File: src/rtl/dmem_arb.sv
// Shares the memory controller read port between demand loads and a queued prefetcher.
// In-order tag FIFO steers each response back to the requester that issued it.
module dmem_arb #(
    parameter int OUT_LOG = 3,
    parameter int PF_QLOG = 2,
    parameter int STARVE  = 16
) (
    input  logic               clk,
    input  logic               rst_n,
    input  logic               ld_re,
    input  logic [15:0]        ld_raddr,
    output logic               ld_stall,
    input  logic               pf_re,
    input  logic [15:0]        pf_raddr,
    output logic               pf_drop,
    output logic               mem_re,
    output logic [15:0]        mem_raddr,
    input  logic               mem_ready,
    input  logic [15:0]        mem_rdata,
    input  logic [15:0]        mem_raddr_in,
    output logic               ld_ready,
    output logic [15:0]        ld_addr,
    output logic [15:0]        ld_data,
    output logic               pf_ready,
    output logic [15:0]        pf_addr,
    output logic [15:0]        pf_data,
    output logic [OUT_LOG:0]   outstanding,
    output logic               err
);
    localparam int PF_DEPTH  = 1 << PF_QLOG;
    localparam int MAX_OUT_N = 1 << OUT_LOG;
    localparam int AGE_W     = $clog2(STARVE + 1);
    localparam logic [OUT_LOG:0] MAX_OUT    = {1'b1, {OUT_LOG{1'b0}}};
    localparam logic [OUT_LOG:0] MAX_OUT_M1 = {1'b0, {OUT_LOG{1'b1}}};
    localparam logic [PF_QLOG:0] PF_FULL    = {1'b1, {PF_QLOG{1'b0}}};
    localparam logic [AGE_W-1:0] STARVE_C   = AGE_W'(STARVE);

    logic [15:0]          pfq_mem_q [PF_DEPTH];
    logic [15:0]          pfq_mem_d [PF_DEPTH];
    logic [PF_QLOG-1:0]   pfq_wr_q, pfq_wr_d, pfq_rd_q, pfq_rd_d;
    logic [PF_QLOG:0]     pfq_cnt_q, pfq_cnt_d;
    logic [AGE_W-1:0]     age_q, age_d;
    logic [MAX_OUT_N-1:0] tag_mem_q, tag_mem_d;
    logic [OUT_LOG-1:0]   tag_wr_q, tag_wr_d, tag_rd_q, tag_rd_d;
    logic [OUT_LOG:0]     out_cnt_q, out_cnt_d;
    logic                 mem_re_q, mem_re_d;
    logic [15:0]          mem_raddr_q, mem_raddr_d;
    logic                 ld_ready_q, ld_ready_d, pf_ready_q, pf_ready_d;
    logic [15:0]          ld_addr_q, ld_addr_d, ld_data_q, ld_data_d;
    logic [15:0]          pf_addr_q, pf_addr_d, pf_data_q, pf_data_d;
    logic                 pf_drop_q, pf_drop_d, err_q, err_d;

    logic credit_ok_s, pf_avail_s, force_pf_s, dem_issue_s, pf_issue_s, issue_s;
    logic pf_full_s, pf_push_s, resp_valid_s, resp_tag_s, tag_empty_s;

    // Issue arbitration; credit is judged on the registered count only.
    always_comb begin
        credit_ok_s = (out_cnt_q < MAX_OUT);
        pf_avail_s  = (pfq_cnt_q != {(PF_QLOG+1){1'b0}});
        force_pf_s  = pf_avail_s && (age_q >= STARVE_C) && credit_ok_s;
        dem_issue_s = 1'b0;
        pf_issue_s  = 1'b0;
        if (force_pf_s) begin
            pf_issue_s = 1'b1;
        end else if (ld_re && credit_ok_s) begin
            dem_issue_s = 1'b1;
        end else if (pf_avail_s && (out_cnt_q < MAX_OUT_M1)) begin
            pf_issue_s = 1'b1;
        end else begin
            pf_issue_s = 1'b0;
        end
        issue_s      = dem_issue_s || pf_issue_s;
        pf_full_s    = (pfq_cnt_q == PF_FULL);
        pf_push_s    = pf_re && (!pf_full_s || pf_issue_s);
        tag_empty_s  = (out_cnt_q == {(OUT_LOG+1){1'b0}});
        resp_valid_s = mem_ready && !tag_empty_s;
        resp_tag_s   = tag_mem_q[tag_rd_q];
    end

    assign ld_stall = ld_re && !dem_issue_s;

    // Prefetch queue, head age and tag FIFO bookkeeping.
    always_comb begin
        pfq_mem_d = pfq_mem_q;
        if (pf_push_s) begin
            pfq_mem_d[pfq_wr_q] = pf_raddr;
        end else begin
            pfq_mem_d = pfq_mem_q;
        end
        pfq_wr_d = pf_push_s  ? pfq_wr_q + PF_QLOG'(1) : pfq_wr_q;
        pfq_rd_d = pf_issue_s ? pfq_rd_q + PF_QLOG'(1) : pfq_rd_q;
        case ({pf_push_s, pf_issue_s})
            2'b10:   pfq_cnt_d = pfq_cnt_q + (PF_QLOG+1)'(1);
            2'b01:   pfq_cnt_d = pfq_cnt_q - (PF_QLOG+1)'(1);
            default: pfq_cnt_d = pfq_cnt_q;
        endcase
        if (pf_issue_s || !pf_avail_s) begin
            age_d = {AGE_W{1'b0}};
        end else if (age_q < STARVE_C) begin
            age_d = age_q + AGE_W'(1);
        end else begin
            age_d = age_q;
        end
        tag_mem_d = tag_mem_q;
        if (issue_s) begin
            tag_mem_d[tag_wr_q] = pf_issue_s;
        end else begin
            tag_mem_d = tag_mem_q;
        end
        tag_wr_d = issue_s      ? tag_wr_q + OUT_LOG'(1) : tag_wr_q;
        tag_rd_d = resp_valid_s ? tag_rd_q + OUT_LOG'(1) : tag_rd_q;
        case ({issue_s, resp_valid_s})
            2'b10:   out_cnt_d = out_cnt_q + (OUT_LOG+1)'(1);
            2'b01:   out_cnt_d = out_cnt_q - (OUT_LOG+1)'(1);
            default: out_cnt_d = out_cnt_q;
        endcase
    end

    // Registered issue port, response routing and status flags.
    always_comb begin
        mem_re_d    = issue_s;
        mem_raddr_d = dem_issue_s ? ld_raddr :
                      (pf_issue_s ? pfq_mem_q[pfq_rd_q] : mem_raddr_q);
        ld_ready_d  = resp_valid_s && !resp_tag_s;
        pf_ready_d  = resp_valid_s && resp_tag_s;
        ld_addr_d   = ld_ready_d ? mem_raddr_in : ld_addr_q;
        ld_data_d   = ld_ready_d ? mem_rdata    : ld_data_q;
        pf_addr_d   = pf_ready_d ? mem_raddr_in : pf_addr_q;
        pf_data_d   = pf_ready_d ? mem_rdata    : pf_data_q;
        pf_drop_d   = pf_re && pf_full_s && !pf_issue_s;
        err_d       = err_q || (mem_ready && tag_empty_s);
    end

    // State register.
    always_ff @(posedge clk or negedge rst_n) begin
        if (!rst_n) begin
            for (int i = 0; i < PF_DEPTH; i++) pfq_mem_q[i] <= 16'h0000;
            pfq_wr_q    <= {PF_QLOG{1'b0}};
            pfq_rd_q    <= {PF_QLOG{1'b0}};
            pfq_cnt_q   <= {(PF_QLOG+1){1'b0}};
            age_q       <= {AGE_W{1'b0}};
            tag_mem_q   <= {MAX_OUT_N{1'b0}};
            tag_wr_q    <= {OUT_LOG{1'b0}};
            tag_rd_q    <= {OUT_LOG{1'b0}};
            out_cnt_q   <= {(OUT_LOG+1){1'b0}};
            mem_re_q    <= 1'b0;
            mem_raddr_q <= 16'h0000;
            ld_ready_q  <= 1'b0;
            ld_addr_q   <= 16'h0000;
            ld_data_q   <= 16'h0000;
            pf_ready_q  <= 1'b0;
            pf_addr_q   <= 16'h0000;
            pf_data_q   <= 16'h0000;
            pf_drop_q   <= 1'b0;
            err_q       <= 1'b0;
        end else begin
            pfq_mem_q   <= pfq_mem_d;
            pfq_wr_q    <= pfq_wr_d;
            pfq_rd_q    <= pfq_rd_d;
            pfq_cnt_q   <= pfq_cnt_d;
            age_q       <= age_d;
            tag_mem_q   <= tag_mem_d;
            tag_wr_q    <= tag_wr_d;
            tag_rd_q    <= tag_rd_d;
            out_cnt_q   <= out_cnt_d;
            mem_re_q    <= mem_re_d;
            mem_raddr_q <= mem_raddr_d;
            ld_ready_q  <= ld_ready_d;
            ld_addr_q   <= ld_addr_d;
            ld_data_q   <= ld_data_d;
            pf_ready_q  <= pf_ready_d;
            pf_addr_q   <= pf_addr_d;
            pf_data_q   <= pf_data_d;
            pf_drop_q   <= pf_drop_d;
            err_q       <= err_d;
        end
    end

    assign mem_re      = mem_re_q;
    assign mem_raddr   = mem_raddr_q;
    assign ld_ready    = ld_ready_q;
    assign ld_addr     = ld_addr_q;
    assign ld_data     = ld_data_q;
    assign pf_ready    = pf_ready_q;
    assign pf_addr     = pf_addr_q;
    assign pf_data     = pf_data_q;
    assign pf_drop     = pf_drop_q;
    assign err         = err_q;
    assign outstanding = out_cnt_q;
endmodule

File: config.mk
export PLATFORM = ihp-sg13g2
export DESIGN_NAME = dmem_arb
export DESIGN_NICKNAME = d
export VERILOG_FILES = /design/src/rtl/dmem_arb.sv
export SDC_FILE = /design/constraint.sdc
export NUM_CORES = 1
export LEC_CHECK = 0
export BUFFER_PORTS_ARGS = -buffer_cell sg13g2_buf_4
export CORE_AREA = 18 18 214 169
export DETAILED_ROUTE_END_ITERATION = 6
export DIE_AREA = 0 0 232 187
export PLACE_DENSITY = 0.77
export SYNTH_ARGS = -nofsm -noshare
export SYNTH_HDL_FRONTEND = slang
export SYNTH_SLANG_ARGS = --single-unit
File: constraint.sdc
create_clock -name clk -period 1.2 [get_ports clk]
set_input_delay 0.3 -clock clk [delete_from_list [all_inputs] [get_ports clk]]
set_output_delay 0.3 -clock clk [all_outputs]
set_load 0.01 [all_outputs]
# After elaboration in Yosys (flattened, before gate mapping)
# Index checks and enable logic that the tools add are counted.
# totals
reg_bits	179
input_bits	69
wordCells	100
# classes
n_addsub	9
magnitude_cmp	10
eq_ne	5
mux	22
n_bitwise	2
reduce_logical	30
# ops
op	n
16-bit 2-to-1 mux	5
64-bit bitwise mux	1
16-bit binary-select mux with 2-bit select	1
16-bit demux with 2-bit select	1
1-bit logical AND	14
5-bit 2-to-1 mux	2
3-bit by 1-bit adder with 3-bit output, second input constant	3
8-bit bitwise mux	1
3-bit by 4-bit less-than comparator with 1-bit output, second input constant	2
4-bit one-hot mux with 2 select lines	1
2-bit nonzero test	4
1-bit 2-to-1 mux	7
3-bit >= comparator, second input constant	2
1-bit logical NOT	6
2-bit NOT with 3-bit output	2
3-bit one-hot mux with 2 select lines	1
5-bit by 1-bit adder with 5-bit output, second input constant	1
5-bit >= comparator, second input constant	1
5-bit less-than comparator, second input constant	1
2-bit by 1-bit adder with 2-bit output, second input constant	2
4-bit by 1-bit adder with 4-bit output, second input constant	1
2-bit by 1-bit equality test with 1-bit output, second input constant	2
2-bit equality test, second input constant	2
4-bit logical NOT	1
other kinds (11)	14

# Depth between registers and ports, before layout
# Gate-level depths: netlist of run 1.
# logic_depth
ltp_word	9
mapped_depth	9
depth_no_buf	5

# Worst setup path before layout of run 1
# Ideal clock, no wire load.
# synth_path
kind	flip-flop to flip-flop
from	register out_cnt_q[1], in the netlist outstanding[1]
to	register pfq_mem_q[21] (netlist name)
setup_ps	122
arrival_time_ps	1208
t_required_ps	1078
path_slack_ps	-129
path_stages_with_launch	10
path_buffers	4
period_less_slack_ps	1329
path_cell_list	dfrbpq_1 > buf_8 > and2_2 > a221oi_1 > buf_4 > o21ai_1 > nor3_2 > buf_8 > buf_16 > mux2_1
# synth_between
elab_chain_len	7
elab_cells_between_ends	10
classes_between	2 x order compare; 3 x mux; 5 x reduce/logical
# synth_rtl
item	line_no	text
start: declaration	45	logic [OUT_LOG:0] out_cnt_q, out_cnt_d;
start signal: assignment	145	out_cnt_q <= {(OUT_LOG+1){1'b0}};
start signal: assignment	165	out_cnt_q <= out_cnt_d;
4-bit by 3-bit less-than comparator with 1-bit output	67	end else if (pf_avail_s && (out_cnt_q < MAX_OUT_M1)) begin
1-bit logical AND	67	
1-bit 2-to-1 mux	67	
1-bit 2-to-1 mux	65	end else if (ld_re && credit_ok_s) begin
1-bit 2-to-1 mux (*)	63	if (force_pf_s) begin
1-bit logical OR (*)	74	pf_push_s = pf_re && (!pf_full_s || pf_issue_s);
1-bit logical AND (*)	74	
end signal: assignment	157	pfq_mem_q <= pfq_mem_d;
end: declaration	38	logic [15:0] pfq_mem_q [PF_DEPTH];
# Every way passes the cells marked *; elsewhere a longest branch is shown, timed or not.
# A chain may end at the register's enable or synchronous reset.

# Worst setup path in the final report of run 1
# layout_path
from	register out_cnt_q[1], in the netlist outstanding[1]
to	register pfq_mem_q[17] (netlist name)
# Same word-level chain as after synthesis.

==> reports/qor.yml, run 1 <==
status: "finished with violations"
violations: "fanout limit, setup timing"
rows: 39
cap_violations: 0
syn_nets: 632
antenna_left: 0
die-area_um2: 43400
gp_congestion: 0.552
clk_pin_slew_worst_paths_ns: 0.03
ir_worst_vdd_uv: 30900
dr_wl_metal4_um: 366
area_delta_synth_final_pct: 42.5
fp.coreArea_um2: 28800
hold_viol: 0
clock_sinks: 179
ys_seq_area_share_pct: 61.5
dp_hpwl_um: 21700
cts_hold_buf: 0
fin_crit_sh_pct: 115
grt_pass1_wl_um: 45700
max_slew.worst_pin.slew_ns: 0.303
die_y_um: 187
h-tree-depth: 5
cts_root_buffer: "buf_8"
via_per_inst: 6.27
path_max_fanout: 4
metal2_length_um: 17600
n_fill_cell: 1101
layout_commonest_cell: "dfrbpq_1"
path_class: "flop to flop"
drive_gt1_share_pct: 39.3
synth-main-ff-cell: "dfrbpq_1"
cts_tree: "built"
cts_buffers: 49
wl_per_cell_um: 34.8
die_x_um: 232
slew_viol_final: 0
grt_antenna_before_repair: 0
mostFrequentLayoutCells: "dfrbpq_1, buf_4, mux2_1"
utilization_pct: 70.6
p_leak_nw: 772
p_per_area_nw_per_um2: 1490
start_util_pct: 49.5
worstPathRequired_ns: 1.45
wirelength_um: 30900
min_period_ns: 1.37
drv_fanout: 1
setup_violations: 85
syn_inst: 563
drtPass1Iterations: 4
vias: 5568
maxSlewHeadroom_pct: 87.9
drc_errors: 0
cp_top_family: "buffers and inverters"
skew_ns: 0.00774
grt_max_degree: 17
grt_usage_pct: 9.19
dp.cells: 782
start_kind: "flop"
top_level_ports: 159
holdCritPathClass: "primary input to flop"
slowest_delay_ns: 0.22
syn-mean-instance-area_um2: 25.3
synth_area_um2: 14300
fin_tns_setup_ns: -11.71
place.port_buffers: 158
wl_metal3_um: 12900
cp_slowest_cell: "a221oi_1"
yosysWarnings: 1
synthDistinctLibCells: 34
tap_cells: 0
layout.cells.non_filler: 888
diodes: 0
cts_buffer_depth: 3
crit_path_end_kind: "flop"
arrival_ns: 1.63
rsz0062_at_grt: "yes"
crit_chain: "and2_2, a221oi_1, buf_1, o21ai_1, buf_4, nor3_2, buf_8, buf_16, mux2_2"
yosys_register_bits: 179
drt-initial-drc-count: 367
clock_latency_ns: 0.37
timing.fmax_mhz: 728
worst_slack_ns: -0.174
fin_nets: 946
grt_pass1_vias: 6023
overflow: 0
critPathBufInv: 4
## synthesized netlist by cell type (2+ instances only)
master / number / area [um^2]
buf_1: 10 / 72.6
xnor2_1: 13 / 189
mux4_1: 18 / 686
buf_8: 6 / 142
o21ai_1: 18 / 163
buf_16: 2 / 90.7
nand3b_1: 2 / 25.4
a21oi_1: 36 / 327
nand3_1: 4 / 36.3
nor4_1: 3 / 32.7
nand4_1: 5 / 54.4
xor2_1: 3 / 43.5
mux2_2: 13 / 259
dfrbpq_1: 179 / 8770
nand2_1: 19 / 138
buf_2: 24 / 218
nor2b_1: 20 / 181
nor3_2: 2 / 32.7
nand2b_1: 4 / 36.3
buf_4: 3 / 43.5
nor2_1: 24 / 174
nor3_1: 7 / 63.5
and3_1: 3 / 38.1
or2_1: 3 / 27.2
inv_1: 8 / 43.5
a21o_1: 3 / 38.1
mux2_1: 124 / 2250
## power by group
part	internal (W)	total, W	switching, W
combinational	0.00700	0.0107	0.00375
sequential	0.0122	0.0136	0.00132
clock	0.00399	0.00593	0.00194
total	0.0232	0.0302	0.00702
## path summary, 6_finish.rpt
path                                  from             to  slack [ns]  cells past startpoint
max reg2reg                 outstanding[1]  pfq_mem_q[17]       -0.17                      9
min reg2reg                   tag_mem_q[0]   tag_mem_q[0]        0.31                      2
max in group asynchronous            rst_n    pf_data[15]        0.54                      3
max                         outstanding[1]  pfq_mem_q[17]       -0.17                      9
min in group asynchronous            rst_n  pfq_mem_q[44]        0.28                      2
min                        mem_raddr_in[6]     pf_addr[6]        0.12                      2
## registers in the layout, summed over array words and instances (netlist names)
register,count
ld_addr,16
pf_drop,1
ld_data,16
age_q,5
pfq_mem_q,64
tag_wr_q,3
mem_re,1
pf_addr,16
pfq_rd_q,2
outstanding,4
tag_mem_q,8
ld_ready,1
tag_rd_q,3
err,1
pf_ready,1
pf_data,16
pfq_wr_q,2
mem_raddr,16
pfq_cnt_q,3
## metrics by stage
stage | cell area, um^2 | power [W] | setup WS [ns] | hold slack (ns)
2_1_floorplan | 14400 | 0.0185 | -0.104 | 0.270
3_3_place_gp | 17200 | 0.0220 | -0.226 | 0.284
3_5_place_dp | 17200 | 0.0224 | -0.253 | 0.291
4_1_cts | 19500 | 0.0291 | -0.137 | 0.0985
5_1_grt | 20300 | 0.0314 | -0.266 | 0.0882
6_report | 20300 | 0.0302 | -0.174 | 0.124
## cell type report
cell class | instances | area, um^2 | area share, %
clock buffers | 49 | 1500 | 7.40
flip-flops and latches | 179 | 8780 | 43.2
multi-input cells | 331 | 5020 | 24.7
repair buffers | 308 | 4900 | 24.1
inverters | 8 | 43.5 | 0.214
clock inverters | 13 | 70.8 | 0.348
## worst reg2reg max path, stage by stage, from the launching register on
cell and delay, ns:
dfrbpq_2 0.18, and2_2 0.10, a221oi_1 0.22, buf_1 0.13, o21ai_1 0.06, buf_4 0.09
nor3_2 0.10, buf_8 0.12, buf_16 0.08, mux2_2 0.17
## layer usage
metal | GRT usage (%) | vias up | share of wire (%)
Metal1 | - | 2801 | -
Metal2 | 24.0 | 2696 | 57
Metal3 | 14.1 | 71 | 42
Metal4 | 0 | 0 | 1.2
Metal5 | 0 | - | 0
## logic make-up after synthesis
kind of cell	Yosys count	synth area share, %
AND/OR/NAND/NOR	102	6.38
XOR/XNOR	16	1.63
multiplexers	155	22.4
buffers and inverters	53	4.28
flip-flops	179	61.5
AO/OA/AOI/OAI	58	3.81
## repair_timing
| item | in CTS | in global routing |
|---|---|---|
| resized for setup | 62 | 69 |
| setup endpoints to repair | 140 | 158 |
| pin swaps | 11 | 20 |
| setup buffers | 27 | 27 |
Power figures use the tool's default switching activity.
==> run 2: changes to the inputs <==
RECOVER_POWER = 100   (was not set)
SKIP_LAST_GASP = 1   (was not set)
==> reports/qor.yml, run 2 (synthesis results as in run 1) <==
grt_max_degree: 17  # unchanged
rsz0062_at_grt: "yes"
max_slew.worst_pin.slew_ns: 0.311  # +0.00768 ns
layout.cells.non_filler: 887  # -0.11%
fin_nets: 945  # -0.11%
rows: 39  # unchanged
dp.cells: 782  # unchanged
grt_antenna_before_repair: 0  # unchanged
start_kind: "flop"
min_period_ns: 1.38  # +0.00891 ns
grt_usage_pct: 9.19  # about the same
via_per_inst: 6.33  # +1.0%
h-tree-depth: 5  # unchanged
gp_congestion: 0.552  # unchanged
vias: 5619  # +0.92%
start_util_pct: 49.5  # unchanged
clock_sinks: 179  # unchanged
die_y_um: 187  # unchanged
wl_per_cell_um: 34.8  # about the same
p_per_area_nw_per_um2: 1480  # -0.46%
cp_top_family: "buffers and inverters"
die_x_um: 232  # unchanged
arrival_ns: 1.63  # about the same
drv_fanout: 1  # unchanged
cts_tree: "built"
cts_root_buffer: "buf_8"
top_level_ports: 159  # unchanged
antenna_left: 0  # unchanged
status: "finished with violations"
violations: "fanout limit, setup timing"
mostFrequentLayoutCells: "dfrbpq_1, buf_1, mux2_1"
grt.metal3_usage_pct: 14.1  # unchanged
final_area_um2: 19800  # -2.8%
largest-register: "pfq_mem_q"
fp.coreArea_um2: 28800  # unchanged
metal2_usage_pct: 24.0  # about the same
fin_crit_sh_pct: 115  # +0.74 points
worstPathRequired_ns: 1.45  # about the same
place.port_buffers: 158  # unchanged
clk_pin_slew_worst_paths_ns: 0.03  # about the same
p_leak_nw: 779  # +0.93%
layout_commonest_cell: "dfrbpq_1"
largest_reg_flops: 64  # unchanged
drc_errors: 0  # unchanged
slew_viol_final: 0  # unchanged
grt.metal4_usage_pct: 0  # unchanged
setup_violations: 122  # +44%
ir_worst_vdd_uv: 15800  # -49%
path_class: "flop to flop"
cp_slowest_cell: "a221oi_1"
crit_path_end_kind: "flop"
path_max_fanout: 7  # +3
cap_violations: 0  # unchanged
dp_hpwl_um: 21700  # unchanged
place_area_um2: 17200  # unchanged
hold_viol: 0  # unchanged
tap_cells: 0  # unchanged
whs_ns: 0.125  # +0.000483 ns
worst_slack_ns: -0.183  # -0.00891 ns
maxSlewHeadroom_pct: 87.6  # -0.31 points
die-area_um2: 43400  # unchanged
n_fill_cell: 1173  # +6.5%
holdCritPathClass: "primary input to flop"
drive_gt1_share_pct: 26.7  # -13 points
slowest_delay_ns: 0.23  # about the same
skew_ns: 0.00619  # -0.00155 ns
cts_buffer_depth: 3  # unchanged
cts_buffers: 49  # unchanged
clock_latency_ns: 0.37  # about the same
overflow: 0  # unchanged
drtPass1Iterations: 6  # +2
power_w: 0.0293  # -3.2%
grt_pass1_vias: 6019  # -0.066%
timing.fmax_mhz: 723  # -0.64%
diodes: 0  # unchanged
drt-initial-drc-count: 317  # -14%
utilization_pct: 68.6  # -2.0 points
crit_chain: "and2_2, a221oi_1, buf_2, nor2_2, buf_4, nor3_2, buf_8, buf_16, mux2_1"
critPathBufInv: 4  # unchanged
area_delta_synth_final_pct: 38.6
grt_pass1_wl_um: 45700  # about the same
grt_busiest_layer: "Metal2"
wirelength_um: 30800  # -0.15%
==> run 2: cell count changes in the layout (fill, tap and decap cells not counted), sizes merged <==
cell         delta
dlygate4sd1    +25
buf            -36
dlygate4sd2    +10
==> run 2: stage by stage <==
| stage | setup TNS [ns] | setup WS, ns |
|---|---|---|
| after floorplan | -3.06 | -0.104 |
| after global placement | -14.81 | -0.226 |
| after detailed placement | -17.41 | -0.253 |
| after CTS | -7.20 | -0.137 |
| after global routing | -25.61 | -0.263 |
| final | -12.80 | -0.183 |
==> run 2: layout make-up <==
class	instances	area (um^2)	share of cell area, %
flip-flops and latches	179	8780	44.5
multi-input cells	331	4990	25.3
repair buffers	307	4360	22.1
clock buffers	49	1500	7.61
clock inverters	13	70.8	0.358
inverters	8	43.5	0.220
==> run 2: worst paths after layout <==
kind | from | to | slack [ns] | cells after the start
worst min register to register | mem_raddr[8] | mem_raddr[8] | 0.31 | 2
max in group asynchronous | rst_n | ld_addr[10] | 0.29 | 3
min in group asynchronous | rst_n | pfq_mem_q[55] | 0.52 | 2
worst max-delay path | outstanding[1] | pfq_mem_q[38] | -0.18 | 9
worst max register to register | outstanding[1] | pfq_mem_q[38] | -0.18 | 9
worst min-delay path | mem_raddr_in[6] | pf_addr[6] | 0.12 | 2
==> run 2: routing by layer <==
| metal | vias to the layer above | share of wire (%) | wire length, um |
|---|---|---|---|
| Metal1 | 2797 | - | - |
| Metal2 | 2715 | 57 | 17600 |
| Metal3 | 101 | 42 | 12800 |
| Metal4 | 6 | 1.1 | 337 |
| Metal5 | - | 0.11 | 34 |
==> run 2: report_power, final <==
part	internal (W)	switching [W]
combinational	0.00617	0.00372
clock	0.00399	0.00194
sequential	0.0122	0.00121
total	0.0224	0.00687
==> run 2: repair_timing <==
item / in CTS / in global routing
pin swaps: 11 / 22
setup buffers: 27 / 27
cloned: 0 / 0
endpoints found under the setup margin: 140 / 158
hold endpoints to repair: 0 / 0
hold buffers: 0 / 0
gates resized for setup: 58 / 56
==> run 2: worst register-to-register path, stage delays in order, from the launching register on <==
cell and delay, ns:
dfrbpq_2 0.18, and2_2 0.10, a221oi_1 0.23, buf_2 0.15
nor2_2 0.04, buf_4 0.08, nor3_2 0.12, buf_8 0.13
buf_16 0.08, mux2_1 0.15
